`src/rtl/pacote_saida.sv`:
```
// Shared types and constants for the output path: FSM states, seven-segment
// patterns and a sizing helper.
package pacote_saida;

  typedef enum logic [1:0] {
    OCIOSO,
    CONVERTE,
    CONCLUI
  } estado_t;

  localparam logic [6:0] SEG_APAGADO = 7'b1111111;

  // Active-low patterns, bit order gfedcba
  localparam logic [6:0] SEG_DIGITO [10] = '{
    7'b1000000, 7'b1111001, 7'b0100100, 7'b0110000, 7'b0011001,
    7'b0010010, 7'b0000010, 7'b1111000, 7'b0000000, 7'b0010000
  };

  // Bits needed to hold the value n
  function automatic int unsigned quantos_bits(input int unsigned n);
    int unsigned r;
    r = 1;
    for (int unsigned i = 1; i < 32; i++) begin
      if ((n >> i) != 0) r = i + 1;
    end
    return r;
  endfunction

endpackage

```
`src/rtl/decodificador_7seg.sv`:
```
// Single digit to active-low seven-segment pattern; non-decimal codes and the
// blank request both produce a dark display.
module decodificador_7seg
  import pacote_saida::*;
(
  input  logic [3:0] digito,
  input  logic       apaga,
  output logic [6:0] segmentos_c
);

  always_comb begin
    segmentos_c = SEG_APAGADO;
    if (!apaga && (digito <= 4'd9)) segmentos_c = SEG_DIGITO[digito];
  end

endmodule

```
`src/rtl/conversor_bcd_sequencial.sv`:
```
// Sequential double-dabble binary-to-BCD converter with double-buffered BCD
// and seven-segment outputs, one input bit per clock.
module conversor_bcd_sequencial
  import pacote_saida::*;
#(
  parameter int unsigned LARGURA       = 13,
  parameter int unsigned DIGITOS       = 4,
  parameter int unsigned SUPRIME_ZEROS = 1
) (
  input  logic                   Clock,
  input  logic                   Reset,
  input  logic                   Inicia,
  input  logic [LARGURA-1:0]     Valor,
  output logic                   Ocupado,
  output logic                   Pronto,
  output logic                   Descartado,
  output logic                   Excesso,
  output logic [4*DIGITOS-1:0]   Bcd,
  output logic [7*DIGITOS-1:0]   Segmentos
);

  localparam int unsigned W_BCD  = 4 * DIGITOS;
  localparam int unsigned W_SEG  = 7 * DIGITOS;
  localparam int unsigned W_CONT = quantos_bits(LARGURA);

  estado_t             estado;
  logic [LARGURA-1:0]  valor_sr;
  logic [W_BCD-1:0]    rascunho;
  logic [W_BCD-1:0]    ajustado;
  logic [W_BCD-1:0]    bcd_novo;
  logic [W_CONT-1:0]   cont;
  logic                estouro;
  logic                zeros_acima;
  logic [DIGITOS-1:0]  apaga;
  logic [W_SEG-1:0]    seg_novo;
  logic [W_SEG-1:0]    seg_reset;

  // Add-3 correction applied before each shift
  always_comb begin
    ajustado = rascunho;
    for (int i = 0; i < int'(DIGITOS); i++) begin
      if (rascunho[4*i +: 4] >= 4'd5) ajustado[4*i +: 4] = rascunho[4*i +: 4] + 4'd3;
    end
  end

  assign bcd_novo = estouro ? {DIGITOS{4'h9}} : rascunho;

  // Leading-zero blanking of the value about to be committed
  always_comb begin
    zeros_acima = 1'b1;
    apaga       = '0;
    for (int i = int'(DIGITOS) - 1; i >= 1; i--) begin
      zeros_acima = zeros_acima && (bcd_novo[4*i +: 4] == 4'd0);
      apaga[i]    = (SUPRIME_ZEROS != 0) && zeros_acima;
    end
  end

  for (genvar g = 0; g < int'(DIGITOS); g++) begin : g_display
    decodificador_7seg u_decodificador (
      .digito      (bcd_novo[4*g +: 4]),
      .apaga       (apaga[g]),
      .segmentos_c (seg_novo[7*g +: 7])
    );

    if ((g > 0) && (SUPRIME_ZEROS != 0)) begin : g_rst_apagado
      assign seg_reset[7*g +: 7] = SEG_APAGADO;
    end else begin : g_rst_zero
      assign seg_reset[7*g +: 7] = SEG_DIGITO[0];
    end
  end

  always_ff @(posedge Clock) begin
    if (Reset) begin
      estado     <= OCIOSO;
      valor_sr   <= '0;
      rascunho   <= '0;
      cont       <= '0;
      estouro    <= 1'b0;
      Ocupado    <= 1'b0;
      Pronto     <= 1'b0;
      Descartado <= 1'b0;
      Excesso    <= 1'b0;
      Bcd        <= '0;
      Segmentos  <= seg_reset;
    end else begin
      Pronto     <= 1'b0;
      Descartado <= 1'b0;
      case (estado)
        OCIOSO: begin
          if (Inicia) begin
            valor_sr <= Valor;
            rascunho <= '0;
            cont     <= W_CONT'(LARGURA);
            estouro  <= 1'b0;
            Ocupado  <= 1'b1;
            estado   <= CONVERTE;
          end
        end
        CONVERTE: begin
          Descartado            <= Inicia;
          {rascunho, valor_sr}  <= {ajustado[W_BCD-2:0], valor_sr, 1'b0};
          estouro               <= estouro | ajustado[W_BCD-1];
          cont                  <= cont - W_CONT'(1);
          if (cont == W_CONT'(1)) estado <= CONCLUI;
        end
        CONCLUI: begin
          Descartado <= Inicia;
          Bcd        <= bcd_novo;
          Excesso    <= estouro;
          Segmentos  <= seg_novo;
          Pronto     <= 1'b1;
          Ocupado    <= 1'b0;
          estado     <= OCIOSO;
        end
        default: estado <= OCIOSO;
      endcase
    end
  end

endmodule

```
`config.mk`:
```
export PLATFORM = asap7
export DESIGN_NAME = conversor_bcd_sequencial
export DESIGN_NICKNAME = d
export VERILOG_FILES = /design/src/rtl/pacote_saida.sv /design/src/rtl/decodificador_7seg.sv /design/src/rtl/conversor_bcd_sequencial.sv
export SDC_FILE = /design/constraint.sdc
export NUM_CORES = 1
export LEC_CHECK = 0
export BUFFER_PORTS_ARGS = -buffer_cell BUFx2_ASAP7_75t_R
export CAP_MARGIN = 40
export CORE_MARGIN = 1
export CORE_UTILIZATION = 50
export CORNER = BC
export DETAILED_ROUTE_END_ITERATION = 7
export GPL_ROUTABILITY_DRIVEN = 0
export PLACE_DENSITY_LB_ADDON = 0.1
export SLEW_MARGIN = 20
export SYNTH_ARGS = -nofsm -noshare
export SYNTH_HDL_FRONTEND = slang
export SYNTH_SLANG_ARGS = --single-unit
```
`constraint.sdc`:
```
# times in ps, capacitances in fF
create_clock -name Clock -period 210 [get_ports Clock]
set_clock_uncertainty 10 [all_clocks]
set_input_delay 31.5 -clock Clock [delete_from_list [all_inputs] [get_ports Clock]]
set_output_delay 31.5 -clock Clock [all_outputs]
set_load 3 [all_outputs]
```
==> results.py <==
metrics = {
    "clock_tree": {
        "hold_buffers": 13,
        "cts_buffers": 9,
        "ctsResizeCount": 0,
        "cts_buffer_depth": 2,
        "cts.sinks": 84,
        "clkTransAtPathRegs_ps": 19,
        "cts_root_buf": "BUFx4",
        "cts_tree": "built",
        "htreeDepth": 3,
        "cts_setup_buffers": 0,
        "insertion_delay_ps": 49,
    },
    "global_routing": {
        "gr-total-overflow": 0,
        "grt_max_degree": 31,
        "first_global_vias": 4306,
        "grt_pass1_wl_um": 2020,
        "grt_use_total_pct": 8.60,
    },
    "pwr": {
        "powerDensity_nw_per_um2": 17200,
        "total_leakage_power_nw": 51.0,
        "peakVddDrop_mv": 6.36,
        "p_total_mw": 1.29,
    },
    "placed_design": {
        "dp_worst_setup_slack_ps": 28.6,
        "io_buffer_count": 63,
        "place_area_um2": 71.7,
        "place_inst": 639,
        "post-dp-hpwl_um": 881,
    },
    "timing": {
        "tns_ps": 0,
        "setup_ws_ps": 22.7,
        "timing.final.crit_share_pct": 89.2,
        "rsz0062_at_grt": "false",
        "slew_viol_final": 0,
        "slew_headroom_pct": 72.2,
        "finalSetupViolCount": 0,
        "finalCriticalPeriod_ps": 187,
        "fmax_mhz": 5340,
        "hold_viol": 0,
        "worstMarginPinSlew_ps": 89.0,
    },
    "drt": {
        "wl_per_cell_um": 1.84,
        "via_per_inst": 6.91,
        "routed_wl_um": 1230,
        "drt_iter0_drc": 107,
        "via_count": 4626,
        "drt_first_pass_iters": 4,
        "ant_nets": 0,
        "drcViolationCount": 0,
    },
    "setup_path": {
        "crit_chain": "AND2x2, OR3x1, OA211x2, AOI211x1",
        "reg2regPathDepth": 4,
        "r2r-start": "rascunho[1]$_SDFFE_PP0P_",
        "critPathArrivalTime_ps": 215,
        "worstSetupPathType": "flip-flop to flip-flop",
        "crit_required_ps": 238,
        "crit_family": "flip-flops",
        "critPathMaxStageDelay_ps": 70,
        "r2r_end": "Segmentos[5]$_SDFFE_PP0P_",
        "start_kind": "flip-flop",
        "cpMaxStageDelayCell": "DFFHQNx1",
        "cp-end-kind": "flip-flop",
        "worstPathMaxFanout": 13,
        "r2r_slack_ps": 23,
        "cp_num_buf_inv": 0,
    },
    "cells_and_area": {
        "drive_gt1_share_pct": 38.5,
        "fin_cells": 669,
        "design_area_um2": 75.1,
        "area_growth_pct": 12.5,
        "fin_nets": 596,
        "n_antenna_cell": 0,
        "n_fill_cell": 711,
    },
    "synth": {
        "synthArstFlopShare_pct": 0,
        "syn_inst": 514,
        "synth_top_area_share_pct": 36.7,
        "synth_cell_types": 46,
        "synth.area.top_cells": "DFFHQNx1 37%, INVx1 5.6%, OA211x2 4.9%",
        "avgSynthCellArea_um2": 0.130,
        "yosys.area.top_type": "DFFHQNx1",
        "yosysWarnings": 1,
        "ys_seq_elements": 84,
        "synth-main-ff-cell": "DFFHQNx1",
        "mappedNetlistArea_um2": 66.8,
        "syn_nets": 530,
        "yosysSeqAreaShare_pct": 36.7,
    },
    "worst_hold_path": {
        "hp-class": "input port to flip-flop",
        "holdCritStartpoint": "Reset",
        "min_to": "Pronto$_SDFF_PP0_",
        "worstHoldPathCells": 3,
    },
    "floorplan": {
        "die_x_um": 13.6,
        "die-area_um2": 184,
        "boundaryPins": 64,
        "start_util_pct": 51.2,
        "rows": 42,
        "die-height_um": 13.6,
        "core_um2": 130,
    },
    "run_status": {
        "outcome": "finished clean",
    },
    "run": {
        "cap_violations": 0,
    },
}
-- layout by cell type, fill, tap and decap left out, types with 2 or more instances in the layout --
cell      netlist  routed
OAI21x1         3       3
AND5x1          4       4
OR3x4           2       2
AND4x1         15      15
BUFx3          17      21
MAJx2           4       4
BUFx2          19      77
OR2x2           5       5
BUFx4           0       9
NAND3x1         4       4
AO21x2          2       2
AOI221x1        5       5
OA211x2        28      28
AND4x2          2       2
OR5x1           5       5
OR4x1           3       3
XOR2x2          4       4
AOI22x1        14      14
INVx3           2       2
NOR2x1          2       2
AOI211x1       17      17
AO22x1          5       5
AOI21x1         7       7
XNOR2x2         8       8
INVx1          86      86
OR3x1          26      26
OA21x2         15      15
BUFx12          0       3
BUFx4f          1       3
AO32x1          7       7
AND3x4          2       2
OAI22x1         6       6
AND3x1         15      15
BUFx6f          9       4
AO21x1         29      29
DFFHQNx1       84      84
AND2x2         25      25
NAND2x1        21      21
OA22x2          2       2
-- worst max path at each step --
stage / slack [ps] / to / start / depth (start not counted)
global route: 17 / Segmentos[5]$_SDFFE_PP0P_ / rascunho[1]$_SDFFE_PP0P_ / 4
global placement: 28 / Segmentos[7]$_SDFFE_PP1P_ / rascunho[5]$_SDFFE_PP0P_ / 4
floorplan: 44 / Bcd[1]$_SDFFE_PP0P_ / estado[0]$_SDFFE_PP0P_ / 5
finish: 23 / Segmentos[5]$_SDFFE_PP0P_ / rascunho[1]$_SDFFE_PP0P_ / 4
CTS: 24 / Segmentos[5]$_SDFFE_PP0P_ / rascunho[1]$_SDFFE_PP0P_ / 4
detailed placement: 29 / Segmentos[7]$_SDFFE_PP1P_ / rascunho[5]$_SDFFE_PP0P_ / 4
-- cell type report --
| type | instances | area, µm² | area share [%] |
|---|---|---|---|
| multi-input cells | 294 | 33.8 | 44.9 |
| flip-flops and latches | 84 | 24.5 | 32.6 |
| repair buffers | 102 | 8.03 | 10.7 |
| inverters | 89 | 3.97 | 5.28 |
| well taps | 84 | 2.45 | 3.26 |
| clock buffers | 16 | 2.41 | 3.20 |
-- stage by stage --
stage | hold WS, ps | utilization (%)
after floorplan | 21.7 | -
after global placement | 25.0 | 55.0
after detailed placement | 25.2 | 55.0
after CTS | 0.269 | 57.5
after global routing | 3.05 | 57.6
final | 4.45 | 57.6
-- worst register-to-register path, stage delays in order, from the launching register on --
cell,delay [ps]
DFFHQNx1,70
AND2x2,34
OR3x1,25
OA211x2,29
AOI211x1,11
-- power by group --
part	internal, mW	total [mW]	switching [mW]	leakage [nW]
clock network	0.295	0.507	0.212	2.09
registers	0.625	0.641	0.0153	12.9
logic	0.0643	0.142	0.0773	36.1
-- logic make-up after synthesis --
group	after synthesis	share of synthesized area (%)
buffers and inverters	136	12.8
AND/OR/NAND/NOR	136	20.4
AO/OA/AOI/OAI	141	26.2
XOR/XNOR	13	3.14
adder cells (fa/ha/maj)	4	0.786
flip-flops	84	36.7
-- registers in the layout, summed over array words and instances, names as in the netlist --
name	cells
Ocupado	1
cont	4
Segmentos	28
Excesso	1
valor_sr	13
Pronto	1
Bcd	16
Descartado	1
estado	2
estouro	1
rascunho	16
-- per-layer routing --
metal	global-route usage, %	routed length [µm]
M7	0	0
M4	2.72	102
M5	3.19	39
M3	16.2	578
M2	20.0	512
M6	0	0
-- synthesized netlist by cell type (2+ instances only) --
library cell	n
OR3x1	26
AND5x1	4
BUFx6f	9
AND2x2	25
INVx3	2
MAJx2	4
AND3x1	15
AOI211x1	17
NOR2x1	2
AO21x2	2
OA22x2	2
OR4x1	3
AO21x1	29
AOI221x1	5
INVx1	86
XNOR2x2	8
AO22x1	5
AOI22x1	14
OR5x1	5
NAND2x1	21
AND3x4	2
AND4x1	15
AOI21x1	7
AND4x2	2
OR2x2	5
BUFx2	19
OA21x2	15
OAI21x1	3
BUFx3	17
NAND3x1	4
OAI22x1	6
AO32x1	7
XOR2x2	4
DFFHQNx1	84
OR3x4	2
OA211x2	28
(Power assumes the default switching activity.)
